===== config.mk =====
export PLATFORM = asap7
export DESIGN_NAME = fifo_flush_sched_flat
export DESIGN_NICKNAME = d
export VERILOG_FILES = /design/src/rtl/fifo_flush_sched_if.sv /design/src/rtl/fifo_flush_sched.sv /design/src/flat_wrapper.sv
export SDC_FILE = /design/constraint.sdc
export NUM_CORES = 1
export LEC_CHECK = 0
export BUFFER_PORTS_ARGS = -buffer_cell BUFx2_ASAP7_75t_R
export CORE_MARGIN = 0.5
export CORE_UTILIZATION = 35
export CORNER = TC
export DETAILED_ROUTE_END_ITERATION = 8
export GPL_TIMING_DRIVEN = 0
export MAX_ROUTING_LAYER = M5
export PLACE_DENSITY = 0.65
export SYNTH_ARGS = -nofsm -noshare
export SYNTH_HDL_FRONTEND = slang
export SYNTH_SLANG_ARGS = --single-unit
export TNS_END_PERCENT = 5

===== constraint.sdc =====
# times in ps, capacitances in fF
create_clock -name clk -period 390 [get_ports clk]
set_input_delay 39 -clock clk [delete_from_list [all_inputs] [get_ports clk]]
set_output_delay 39 -clock clk [all_outputs]
set_load 5 [all_outputs]

===== src/rtl/fifo_flush_sched_if.sv =====
// Handshake bundle between the flush scheduler, the four nibble producers,
// the FIFO flush datapath and the downstream word consumer.
interface fifo_flush_sched_if;
  logic [3:0]  req_valid_i;
  logic [15:0] req_data_i;
  logic [3:0]  req_ready_o;
  logic        fifo_wr_valid_o;
  logic [3:0]  fifo_wr_data_o;
  logic        fifo_full_i;
  logic        fifo_empty_i;
  logic        fifo_flush_o;
  logic [31:0] fifo_rd_data_i;
  logic        flush_req_i;
  logic        out_valid_o;
  logic [31:0] out_data_o;
  logic [3:0]  out_count_o;
  logic        out_ready_i;

  modport master (
    output req_valid_i, req_data_i, fifo_full_i, fifo_empty_i,
           fifo_rd_data_i, flush_req_i, out_ready_i,
    input  req_ready_o, fifo_wr_valid_o, fifo_wr_data_o, fifo_flush_o,
           out_valid_o, out_data_o, out_count_o
  );

  modport slave (
    input  req_valid_i, req_data_i, fifo_full_i, fifo_empty_i,
           fifo_rd_data_i, flush_req_i, out_ready_i,
    output req_ready_o, fifo_wr_valid_o, fifo_wr_data_o, fifo_flush_o,
           out_valid_o, out_data_o, out_count_o
  );
endinterface


===== src/rtl/fifo_flush_sched.sv =====
// Flush scheduler: round-robin nibble arbitration into the FIFO, flush
// triggering (threshold / software / idle timeout) and word hand-off.
module fifo_flush_sched #(
  parameter int FLUSH_HOLD = 2,
  parameter int TIMEOUT    = 16
) (
  input  logic              clk,
  input  logic              reset,
  fifo_flush_sched_if.slave bus
);

  localparam int HW = (FLUSH_HOLD > 1) ? $clog2(FLUSH_HOLD) : 1;

  typedef enum logic [1:0] {FILL, FLUSH, OUT} state_t;

  state_t       state_q, state_d;
  logic [5:0]   pend_q;
  logic [4:0]   idle_q;
  logic [1:0]   rr_q;
  logic [HW-1:0] hold_q;
  logic [31:0]  out_data_q;
  logic [3:0]   out_count_q;

  logic         pend_nz;
  logic         trigger;
  logic         can_grant;
  logic         found;
  logic [1:0]   gidx;
  logic [1:0]   scan_idx;
  logic [3:0]   grant;
  logic         hold_last;
  logic [3:0]   take;
  logic         unused_status;

  // Empty flag is informational only; nothing in the scheduler gates on it.
  assign unused_status = bus.fifo_empty_i;

  assign pend_nz   = (pend_q != 6'd0);
  assign trigger   = (state_q == FILL) &&
                     ((pend_q >= 6'd8) ||
                      (bus.flush_req_i && pend_nz) ||
                      ((idle_q == 5'(TIMEOUT)) && pend_nz));
  assign can_grant = (state_q == FILL) && !reset && !bus.fifo_full_i &&
                     (pend_q < 6'd31) && !trigger;
  assign hold_last = (hold_q == HW'(FLUSH_HOLD - 1));
  assign take      = (pend_q >= 6'd8) ? 4'd8 : pend_q[3:0];

  always_comb begin
    grant    = 4'b0000;
    gidx     = 2'd0;
    found    = 1'b0;
    scan_idx = 2'd0;
    for (int i = 0; i < 4; i++) begin
      scan_idx = rr_q + 2'(i);
      if (!found && can_grant && bus.req_valid_i[scan_idx]) begin
        found          = 1'b1;
        grant[scan_idx] = 1'b1;
        gidx           = scan_idx;
      end
    end
  end

  assign bus.req_ready_o     = grant;
  assign bus.fifo_wr_valid_o = found;
  assign bus.fifo_wr_data_o  = found ? bus.req_data_i[{gidx, 2'b00} +: 4] : 4'h0;
  assign bus.fifo_flush_o    = (state_q == FLUSH);
  assign bus.out_valid_o     = (state_q == OUT);
  assign bus.out_data_o      = out_data_q;
  assign bus.out_count_o     = out_count_q;

  always_comb begin
    state_d = state_q;
    case (state_q)
      FILL:    if (trigger) state_d = FLUSH;
      FLUSH:   if (hold_last) state_d = OUT;
      OUT:     if (bus.out_ready_i) state_d = FILL;
      default: state_d = FILL;
    endcase
  end

  always_ff @(posedge clk) begin
    if (reset) begin
      state_q     <= FILL;
      pend_q      <= 6'd0;
      idle_q      <= 5'd0;
      rr_q        <= 2'd0;
      hold_q      <= '0;
      out_data_q  <= 32'd0;
      out_count_q <= 4'd0;
    end else begin
      state_q <= state_d;
      case (state_q)
        FILL: begin
          hold_q <= '0;
          if (found) begin
            pend_q <= pend_q + 6'd1;
            idle_q <= 5'd0;
            rr_q   <= gidx + 2'd1;
          end else if (pend_nz && (idle_q != 5'd31)) begin
            idle_q <= idle_q + 5'd1;
          end
        end
        FLUSH: begin
          hold_q <= hold_q + HW'(1);
          // The datapath presents the flushed word only in the final hold cycle.
          if (hold_last) begin
            out_data_q  <= bus.fifo_rd_data_i;
            out_count_q <= take;
            pend_q      <= pend_q - {2'b00, take};
            idle_q      <= 5'd0;
            hold_q      <= '0;
          end
        end
        default: ;
      endcase
    end
  end

endmodule

===== src/flat_wrapper.sv =====
// flat-port wrapper written by rule: the top's interface ports become plain ports
module fifo_flush_sched_flat 
#(
  parameter int FLUSH_HOLD = 2,
  parameter int TIMEOUT    = 16
)
  (clk, reset, bus_req_valid_i, bus_req_data_i, bus_fifo_full_i, bus_fifo_empty_i, bus_fifo_rd_data_i, bus_flush_req_i, bus_out_ready_i, bus_req_ready_o, bus_fifo_wr_valid_o, bus_fifo_wr_data_o, bus_fifo_flush_o, bus_out_valid_o, bus_out_data_o, bus_out_count_o);
  fifo_flush_sched_if bus_i ();
  input  logic clk;
  input  logic reset;
  input wire logic [$bits(bus_i.req_valid_i)-1:0] bus_req_valid_i;
  input wire logic [$bits(bus_i.req_data_i)-1:0] bus_req_data_i;
  input wire logic [$bits(bus_i.fifo_full_i)-1:0] bus_fifo_full_i;
  input wire logic [$bits(bus_i.fifo_empty_i)-1:0] bus_fifo_empty_i;
  input wire logic [$bits(bus_i.fifo_rd_data_i)-1:0] bus_fifo_rd_data_i;
  input wire logic [$bits(bus_i.flush_req_i)-1:0] bus_flush_req_i;
  input wire logic [$bits(bus_i.out_ready_i)-1:0] bus_out_ready_i;
  output wire logic [$bits(bus_i.req_ready_o)-1:0] bus_req_ready_o;
  output wire logic [$bits(bus_i.fifo_wr_valid_o)-1:0] bus_fifo_wr_valid_o;
  output wire logic [$bits(bus_i.fifo_wr_data_o)-1:0] bus_fifo_wr_data_o;
  output wire logic [$bits(bus_i.fifo_flush_o)-1:0] bus_fifo_flush_o;
  output wire logic [$bits(bus_i.out_valid_o)-1:0] bus_out_valid_o;
  output wire logic [$bits(bus_i.out_data_o)-1:0] bus_out_data_o;
  output wire logic [$bits(bus_i.out_count_o)-1:0] bus_out_count_o;
  assign bus_i.req_valid_i = bus_req_valid_i;
  assign bus_i.req_data_i = bus_req_data_i;
  assign bus_i.fifo_full_i = bus_fifo_full_i;
  assign bus_i.fifo_empty_i = bus_fifo_empty_i;
  assign bus_i.fifo_rd_data_i = bus_fifo_rd_data_i;
  assign bus_i.flush_req_i = bus_flush_req_i;
  assign bus_i.out_ready_i = bus_out_ready_i;
  assign bus_req_ready_o = bus_i.req_ready_o;
  assign bus_fifo_wr_valid_o = bus_i.fifo_wr_valid_o;
  assign bus_fifo_wr_data_o = bus_i.fifo_wr_data_o;
  assign bus_fifo_flush_o = bus_i.fifo_flush_o;
  assign bus_out_valid_o = bus_i.out_valid_o;
  assign bus_out_data_o = bus_i.out_data_o;
  assign bus_out_count_o = bus_i.out_count_o;
  fifo_flush_sched #(.FLUSH_HOLD(FLUSH_HOLD), .TIMEOUT(TIMEOUT)) u_core (.clk(clk), .reset(reset), .bus(bus_i));
endmodule

==> results of run 1 <==
[final cells by class]
cell class              instances  area, µm²  area share [%]
multi-input cells             200       21.3            39.6
clock inverters                 2      0.219           0.406
repair buffers                125       9.80            18.2
plain buffers                  17       1.55            2.87
clock buffers                   6      0.714            1.33
well taps                      78       2.27            4.22
inverters                      60       2.76            5.12
flip-flops and latches         52       15.2            28.2
[through the flow]
stage / instances / util [%]
after floorplan: 330 / -
after global placement: 509 / 44.6
after detailed placement: 509 / 44.6
after CTS: 535 / 47.2
after global routing: 540 / 47.6
final: 540 / 47.6
[repair_timing]
item                                    in CTS  in global routing
setup buffers                               18                  5
endpoints found under the setup margin       7                  5
hold endpoints to repair                     6                  0
resized for setup                           15                  0
cloned                                       0                  0
pin swaps                                   13                  7
hold buffers                                 1                  0
[state kept, by name, indices dropped and copies added, names as in the netlist]
| register | flops |
|---|---|
| u_core.bus.out_count_o | 4 |
| u_core.state_q | 2 |
| u_core.idle_q | 5 |
| u_core.pend_q | 6 |
| u_core.hold_last | 1 |
| u_core.bus.out_data_o | 32 |
| u_core.rr_q | 2 |
[cell usage after synthesis (all sizes together), types with 2 or more instances]
master  number
INV         60
DFFHQN      52
OA211       42
OR2         38
BUF         18
OA21        14
OR3         12
AND2        11
AO21        11
NOR2        10
NAND2        9
AND3         8
AO32         7
OAI21        7
AND4         6
AOI21        6
OAI22        3
OR4          3
AOI211       2
OA31         2
OR5          2
[worst min-delay path, delay by kind of cell]
family	cells	cell delay (ps)
and+or+nand+nor	1	16
buffers and inverters	1	14
AOI/OAI and AO/OA	1	9
[layer usage]
metal  vias to the layer above  wire [µm]  part of all wire [%]  GRT usage [%]
M2                        1774        374                    42           20.2
M4                          30        116                    13           2.65
M5                           0         16                   1.8           1.50
M1                        1384          -                     -              -
M3                         217        382                    43           14.8
M6                           0          0                     0              -
M7                           -          0                     0              -
[power by group]
group	switching [mW]	internal (mW)	leakage [nW]	total, mW
clock	0.0552	0.0377	1.19	0.0929
combinational	0.120	0.111	44.3	0.232
sequential	0.00827	0.181	11.6	0.189
total	0.184	0.330	57.1	0.514
[worst min-delay path by stage]
stage	from	end
final	bus_out_ready_i	u_core.state_q[1]
after floorplan	bus_out_ready_i	u_core.state_q[1]
after CTS	bus_out_ready_i	u_core.state_q[1]
after global routing	bus_out_ready_i	u_core.state_q[1]
after detailed placement	reset	u_core.idle_q[0]
after global placement	reset	u_core.idle_q[0]
[kinds of logic after synthesis]
kind of cell | count (synthesis)
compound gates | 96
buf+inv | 78
fa+ha+maj | 1
flops | 52
simple gates | 102
xor+xnor | 1
==> flow_summary_export.csv, run 1 <==
group,metric,value,unit
clock_network,h-tree-depth,2,
setup_path,critical_path.top_delay_family,"simple AND/OR/NAND/NOR gates",
synthesis,syn-instance-count,330,
clock_network,clock_sinks,52,
finish,layout.nets,520,
synthesis,synth_fa_ha_area_share,0.500,%
synthesis,synth.net_count,389,
run_status,status,"complete, but fails checks",
setup_path,worst_setup_path_start_kind,"flop",
finish,area_growth,32.0,%
worst_hold_path,holdPathStages,3,
drt,drc,0,
clock_network,cts_tree,"done",
finish,num_antenna_cells,0,
drt,ant_nets,0,
clock_network,clk-insertion-delay-late,59,ps
timing,worstMarginPinSlew,74.5,ps
setup_path,worstPathRequired,351,ps
setup_path,rr_startpoint,"u_core.state_q[0]",
floorplanning,fp.dieW,11.8,µm
drt,drt_iter0_markers,79,
setup_path,crit_start,"u_core.pend_q[4]",
synthesis,ys_ff_latch,52,
clock_network,cts.path.max_buffers,2,
drt,drt-vias-per-instance,6.31,
run_status,violations,"setup timing",
timing,min_period_over_period,101,%
timing,fin_hold_ws,1.09,ps
floorplanning,core_area,113,µm²
finish,layout_commonest_cell,"BUFx2",
timing,final-max-slew-violation-count,0,
finish,drive_gt1_share,59.1,%
place,postPlaceCellArea,50.4,µm²
timing,setup_tns,-13.1,ps
setup_path,worst-path-buf-inv,2,
place,io_buffer_count,101,
timing,finalCriticalPeriod,394,ps
global_route,grt_max_degree,18,
place,dpl.hpwl,652,µm
power_and_ir_drop,cellPowerDensity,9540,mW/mm²
timing,relSlewSlack,76.7,%
synthesis,synthSimpleGateAreaFrac,23.9,%
place,place_congestion,0.592,
clock_network,cts_buffers,5,
clock_network,cts.clk_slew.worst_paths,31,ps
synthesis,synth_area_leaders,"DFFHQNx1 37%, OA211x2 12%, OR2x2 7.9%",
floorplanning,fp.dieH,11.8,µm
drt,wirelength,890,µm
global_route,grtUsageTotal,10.4,%
synthesis,synth_top_area_share,37.2,%
power_and_ir_drop,peakVddDrop,3.52,mV
setup_path,reg2reg_slack,69,ps
setup_path,crit_top_cell,"BUFx3",
setup_path,r2r.worst_path.cells,9,
synthesis,ys_async_sr_fraction,0,%
setup_path,cp_max_fo,5,
global_route,overflow,0,
floorplanning,fp-row-count,39,
synthesis,synth_comb_area_leader,"compound AO/OA/AOI/OAI gates",
setup_path,cp-end-kind,"output pin",
timing,hold_viol_final,0,
finish,nFillCells,606,
synthesis,synth_compound_area_share,27.4,%
synthesis,ys_seq_area_share,37.2,%
drt,wl_per_cell,1.65,µm
synthesis,synth_top_area_cell,"DFFHQNx1",
synthesis,yosys_warnings,1,
setup_path,slowest_delay,74,ps
setup_path,crit_cells,8,
drt,first_pass_iters,3,
job,cap_violations,0,
setup_path,crit_type,"reg -> out",
finish,final_cell_area,53.9,µm²
clock_network,clock-root-buffer,"BUFx4",
floorplanning,io_pins,105,
finish,layout_common_cells,"112 x BUFx2, 57 x INVx1, 49 x DFFHQNx1",
setup_path,cp_cell_sequence,"OR5x1 -> AND5x1 -> OAI21x1 -> BUFx3 -> OR2x2 -> OR3x1 -> AND4x1 -> BUFx3",
timing,setup_viol,4,
worst_hold_path,worstHoldPathType,"in -> reg",
floorplanning,dieArea,139,µm²
setup_path,endpoint,"bus_fifo_wr_data_o[1]",
global_route,grt_pass1_wl,1480,µm
timing,layout_setup_ws,-3.83,ps
timing,rsz0062_at_grt,"yes",
timing,clock_skew,4.07,ps
synthesis,synthFlopType,"DFFHQNx1",
floorplanning,initial_core_util,36.1,%
setup_path,cpMaxStageDelayCell,"DFFHQNx2",
synthesis,netlist_area,40.8,µm²
synthesis,yosysUniqueCellTypes,38,
setup_path,cp.arrival,355,ps
power_and_ir_drop,p_leak,57.1,nW
global_route,grt_pass1_vias,3265,
synthesis,syn_avg_cell_area,0.124,µm²
synthesis,synth_xor_area_share,0.393,%
timing,fmax,2540,MHz
drt,vias,3405,
setup_path,r2r_end,"u_core.pend_q[5]",
power_and_ir_drop,p_total,514,µW
place,dp_slack,18.4,ps
Note: power is estimated with default switching activity, not from simulation.
==> inputs of run 2 (changes only) <==
--- a/config.mk
+++ b/config.mk
@@ -6,9 +6,11 @@
 export NUM_CORES = 1
 export LEC_CHECK = 0
 export BUFFER_PORTS_ARGS = -buffer_cell BUFx2_ASAP7_75t_R
+export CORE_ASPECT_RATIO = 0.5
 export CORE_MARGIN = 0.5
 export CORE_UTILIZATION = 35
 export CORNER = TC
+export CTS_CLUSTER_SIZE = 25
 export DETAILED_ROUTE_END_ITERATION = 8
 export GPL_TIMING_DRIVEN = 0
 export MAX_ROUTING_LAYER = M5
==> run 2 against run 1 <==
Effect of this change: first-iteration DRC count decreased by 15%; combinational power decreased by 3%; routed wire length decreased by 1.8%; critical path depth decreased by 1; clock skew decreased by 0.094 ps; clock-buffer cell count decreased by 1; sequential share of layout area increased by 0.75 points; clock power decreased by 17%; die area increased by 0.93%; the run still ends with setup timing unresolved; sequential power about the same; largest cell class unchanged; critical endpoint is now bus_fifo_wr_data_o[0]; final cell count decreased by 5.6%; hold slack improved by 2.0 ps.
==> flow_summary_export.csv, run 2 (synthesis gave the netlist of run 1 again) <==
group,metric,value,unit
run_status,violations,"setup timing",
timing,relSlewSlack,77.5,%
clock_network,clock-root-buffer,"BUFx4",
floorplanning,fp.dieH,8.64,µm
finish,drive_gt1_share,58.6,%
global_route,grt_max_degree,16,
timing,rsz0062_at_grt,"yes",
clock_network,h-tree-depth,2,
setup_path,worst-path-buf-inv,1,
clock_network,cts_tree,"done",
power_and_ir_drop,p_total,492,µW
global_route,grt_pass1_vias,3271,
timing,setup_viol,3,
timing,worstMarginPinSlew,71.8,ps
power_and_ir_drop,peakVddDrop,2.38,mV
setup_path,worstPathRequired,351,ps
setup_path,crit_type,"reg -> out",
place,place_congestion,0.574,
job,cap_violations,0,
finish,area_growth,28.5,%
setup_path,cp_cell_sequence,"OR5x1 -> AND5x2 -> OAI21x1 -> NOR2x2 -> AO221x1 -> OA211x2 -> BUFx6f",
drt,vias,3338,
timing,fmax,2510,MHz
clock_network,cts_buffers,5,
floorplanning,initial_core_util,35.4,%
finish,nFillCells,646,
finish,layout.nets,513,
global_route,grt_pass1_wl,1410,µm
finish,layout_commonest_cell,"BUFx2",
drt,drc,0,
clock_network,cts.clk_slew.worst_paths,29,ps
floorplanning,core_area,115,µm²
timing,hold_viol_final,0,
setup_path,cp_max_fo,7,
clock_network,clock_sinks,52,
floorplanning,fp.dieW,16.3,µm
clock_network,clk-insertion-delay-late,59,ps
finish,num_antenna_cells,0,
finish,layout_common_cells,"111 x BUFx2, 57 x INVx1, 49 x DFFHQNx1",
setup_path,worst_setup_path_start_kind,"flop",
timing,final-max-slew-violation-count,0,
timing,clock_skew,3.98,ps
timing,finalCriticalPeriod,398,ps
floorplanning,dieArea,140,µm²
setup_path,slowest_delay,73,ps
drt,wl_per_cell,1.71,µm
drt,first_pass_iters,4,
timing,min_period_over_period,102,%
drt,ant_nets,0,
finish,utilization,45.6,%
setup_path,cp-end-kind,"output pin",
drt,wirelength,874,µm
drt,drt_iter0_markers,67,
power_and_ir_drop,p_leak,55.4,nW
setup_path,cp.arrival,359,ps
worst_hold_path,worstHoldPathType,"in -> reg",
global_route,grtUsageTotal,9.81,%
floorplanning,io_pins,105,
setup_path,cpMaxStageDelayCell,"DFFHQNx2",
global_route,overflow,0,
drt,drt-vias-per-instance,6.55,
timing,layout_setup_ws,-7.63,ps
power_and_ir_drop,cellPowerDensity,9380,mW/mm²
floorplanning,fp-row-count,28,
setup_path,critical_path.top_delay_family,"simple AND/OR/NAND/NOR gates",
run_status,status,"complete, but fails checks",
place,io_buffer_count,101,
place,dpl.hpwl,642,µm
finish,largest_reg_flops,32,
clock_network,cts.path.max_buffers,2,
[run 2: cell types whose count changed in the layout (fill, tap and decap cells not counted)]
cell,change
BUFx3,-5
INVx3,+2
AND5x1,-1
AND5x2,+1
BUFx10,-1
BUFx2,-1
BUFx6f,-1
INVx5,-1
INVx6,-1
[run 2: routing by layer]
| layer | up-vias | global-route usage [%] | wire length (µm) |
|---|---|---|---|
| M2 | 1719 | 17.5 | 366 |
| M3 | 182 | 14.5 | 405 |
| M1 | 1369 | - | - |
| M6 | 0 | - | 0 |
| M7 | - | - | 0 |
| M4 | 68 | 2.14 | 60 |
| M5 | 0 | 2.79 | 42 |
[run 2: final timing paths]
path,start,end,slack (ps),depth (start not counted)
worst max-delay path,u_core.pend_q[4],bus_fifo_wr_data_o[0],-8,7
worst min-delay path,bus_out_ready_i,u_core.state_q[1],3,3
worst max register to register,u_core.pend_q[3],u_core.idle_q[0],65,9
worst min register to register,u_core.hold_last,u_core.hold_last,68,1
[run 2: through the flow]
step | cells | hold WS [ps] | instance area (µm²) | setup TNS, ps | setup slack, ps
after global placement | 487 | 62.6 | 49.8 | 0 | 14.1
after global routing | 510 | 2.15 | 52.5 | -63.5 | -19.0
final | 510 | 3.12 | 52.5 | -16.7 | -7.63
after floorplan | 330 | 51.7 | 40.8 | 0 | 40.4
after CTS | 506 | 2.25 | 52.1 | -22.5 | -13.0
after detailed placement | 487 | 62.5 | 49.8 | 0 | 18.0
[run 2: power breakdown]
part	total, mW	internal, mW	switching, mW
Sequential	0.190	0.181	0.00920
Combinational	0.224	0.106	0.118
Clock	0.0774	0.0257	0.0517
[run 2: final cells by class]
type | instances | area (µm²) | area share (%)
Inverter | 60 | 2.76 | 5.25
Timing Repair Buffer | 118 | 9.14 | 17.4
Sequential cell | 52 | 15.2 | 29.0
Clock inverter | 2 | 0.146 | 0.278
Clock buffer | 5 | 0.510 | 0.973
Tap cell | 56 | 1.63 | 3.11
Buffer | 17 | 1.55 | 2.95
Multi-Input combinational cell | 200 | 21.5 | 41.0
[run 2: what timing repair did]
action                                  CTS  global route
hold endpoints to repair                  6             0
gates resized for setup                  18             0
pin swaps                                15             5
hold buffers                              1             0
setup buffers                            12             4
endpoints found under the setup margin    8             5
[run 2: worst reg2reg max path: cells and delay by family (launching register included)]
family / cells / stage delay, ps
flops: 1 / 74
simple gates: 4 / 136
compound gates: 3 / 68
buf+inv: 2 / 33
==> inputs of run 3 (changes only) <==
==> constraint.sdc (replaced) <==
# times in ps, capacitances in fF
create_clock -name clk -period 390 [get_ports clk]
set_input_delay 58.5 -clock clk [delete_from_list [all_inputs] [get_ports clk]]
set_output_delay 58.5 -clock clk [all_outputs]
set_load 5 [all_outputs]
==> run 3 against run 2 <==
Effect of this change: the run still ends with setup timing unresolved; final cell count is 0.20% lower; die area is the same; global-route usage barely moved; power increased by 0.10%; register-to-register slack barely moved; hold slack better by 11 ps; clock power about the same; sequential share of layout area did not move; clock-buffer cell count did not move; worst setup slack worse by 20 ps; maximum frequency is 4.8% lower.
==> flow_summary_export.csv, run 3 (synthesis gave the netlist of run 1 again) <==
group,metric,value,unit
run_status,status,"complete, but fails checks",
run_status,violations,"setup timing",
setup_path,cp_max_fo,7,
finish,layout_common_cells,"109 x BUFx2, 57 x INVx1, 49 x DFFHQNx1",
setup_path,crit_cells,7,
power_and_ir_drop,cellPowerDensity,9390,mW/mm²
finish,layout.nets,512,
clock_network,h-tree-depth,2,
timing,clock_skew,4.10,ps
finish,final_cells,509,
drt,wl_m4,63,µm
worst_hold_path,worstHoldPathType,"in -> reg",
setup_path,worst_setup_path_start_kind,"flop",
drt,drt_iter0_markers,75,
clock_network,cts_buffers,5,
floorplanning,dieArea,140,µm²
power_and_ir_drop,peakVddDrop,2.38,mV
floorplanning,fp.dieH,8.64,µm
floorplanning,initial_core_util,35.4,%
timing,hold_viol_final,0,
place,placed_cells,487,
setup_path,slowest_delay,73,ps
drt,drt-vias-per-instance,6.54,
finish,drive_gt1_share,58.5,%
power_and_ir_drop,p_leak,55.5,nW
setup_path,cp_cell_sequence,"OR5x1 -> AND5x2 -> OAI21x1 -> NOR2x2 -> AO221x1 -> OA211x2 -> BUFx6f",
setup_path,worstPathRequired,332,ps
setup_path,cp-end-kind,"output pin",
finish,area_growth,28.5,%
drt,m3WireLength,399,µm
drt,drc,0,
timing,rsz0062_at_grt,"yes",
place,dpl.hpwl,642,µm
drt,first_pass_iters,2,
floorplanning,io_pins,105,
global_route,grt_pass1_wl,1400,µm
setup_path,cp.arrival,359,ps
drt,wirelength,870,µm
timing,final-max-slew-violation-count,0,
finish,layout_commonest_cell,"BUFx2",
clock_network,clock-root-buffer,"BUFx4",
global_route,grt_max_degree,16,
global_route,grt_pass1_vias,3266,
clock_network,hold_buffers,0,
drt,wl_per_cell,1.71,µm
place,place_congestion,0.574,
setup_path,crit_type,"reg -> out",
timing,finalCriticalPeriod,418,ps
floorplanning,fp-row-count,28,
drt,ant_nets,0,
job,cap_violations,0,
finish,largest_reg_flops,32,
setup_path,cpMaxStageDelayCell,"DFFHQNx2",
finish,num_antenna_cells,0,
timing,layout_setup_ws,-27.7,ps
timing,relSlewSlack,77.6,%
timing,min_period_over_period,107,%
floorplanning,fp.dieW,16.3,µm
drt,wl_m2,366,µm
timing,fmax,2390,MHz
clock_network,clk-insertion-delay-late,60,ps
place,io_buffer_count,101,
setup_path,worst-path-buf-inv,1,
clock_network,clock_sinks,52,
timing,fin_hold_ws,14.5,ps
clock_network,cts.path.max_buffers,2,
timing,setup_viol,6,
global_route,overflow,0,
timing,setup_tns,-109,ps
worst_hold_path,holdPathStages,2,
setup_path,critical_path.top_delay_family,"simple AND/OR/NAND/NOR gates",
global_route,grtUsageTotal,9.80,%
setup_path,r2r.worst_path.cells,9,
drt,vias,3327,
clock_network,cts.clk_slew.worst_paths,30,ps
clock_network,cts_tree,"done",
timing,worstMarginPinSlew,71.7,ps
floorplanning,core_area,115,µm²
-- run 3: worst paths after layout --
path | from | endpoint | slack (ps)
hold / removal | reset | u_core.idle_q[0] | 14
setup / recovery | u_core.pend_q[4] | bus_fifo_wr_data_o[0] | -28
hold reg to reg | u_core.hold_last | u_core.hold_last | 68
setup reg to reg | u_core.pend_q[3] | u_core.idle_q[0] | 65
-- run 3: cell type report --
cell class / count / area (µm²)
Multi-Input combinational cell: 200 / 21.5
Buffer: 17 / 1.55
Inverter: 60 / 2.76
Clock inverter: 2 / 0.146
Clock buffer: 5 / 0.510
Sequential cell: 52 / 15.2
Timing Repair Buffer: 117 / 9.14
Fill cell: 643 / 62.7
Tap cell: 56 / 1.63
-- run 3: metal layers --
layer / GRT usage, % / part of all wire [%]
M2: 17.4 / 42
M3: 14.5 / 46
M4: 2.22 / 7.2
M5: 2.79 / 4.7
M6: - / 0
M7: - / 0
-- run 3: through the flow --
stage | setup WS (ps) | cell area (µm²) | util, % | total power [mW]
final | -27.7 | 52.5 | 45.6 | 0.492
after global routing | -38.5 | 52.5 | 45.6 | 0.507
after global placement | -5.44 | 49.8 | 43.3 | 0.399
after floorplan | 20.9 | 40.8 | - | 0.362
after CTS | -32.5 | 52.0 | 45.2 | 0.489
after detailed placement | -1.53 | 49.8 | 43.3 | 0.399
-- run 3: power by group --
group          switching, mW  internal [mW]
logic                  0.118          0.107
registers            0.00921          0.181
clock network         0.0520         0.0257
-- run 3: repair_timing --
item / CTS / global route
cloned: 0 / 0
pin swaps: 15 / 5
endpoints found under the setup margin: 9 / 8
setup buffers: 12 / 4
endpoints found under the hold margin: 0 / 0
resized for setup: 18 / 3
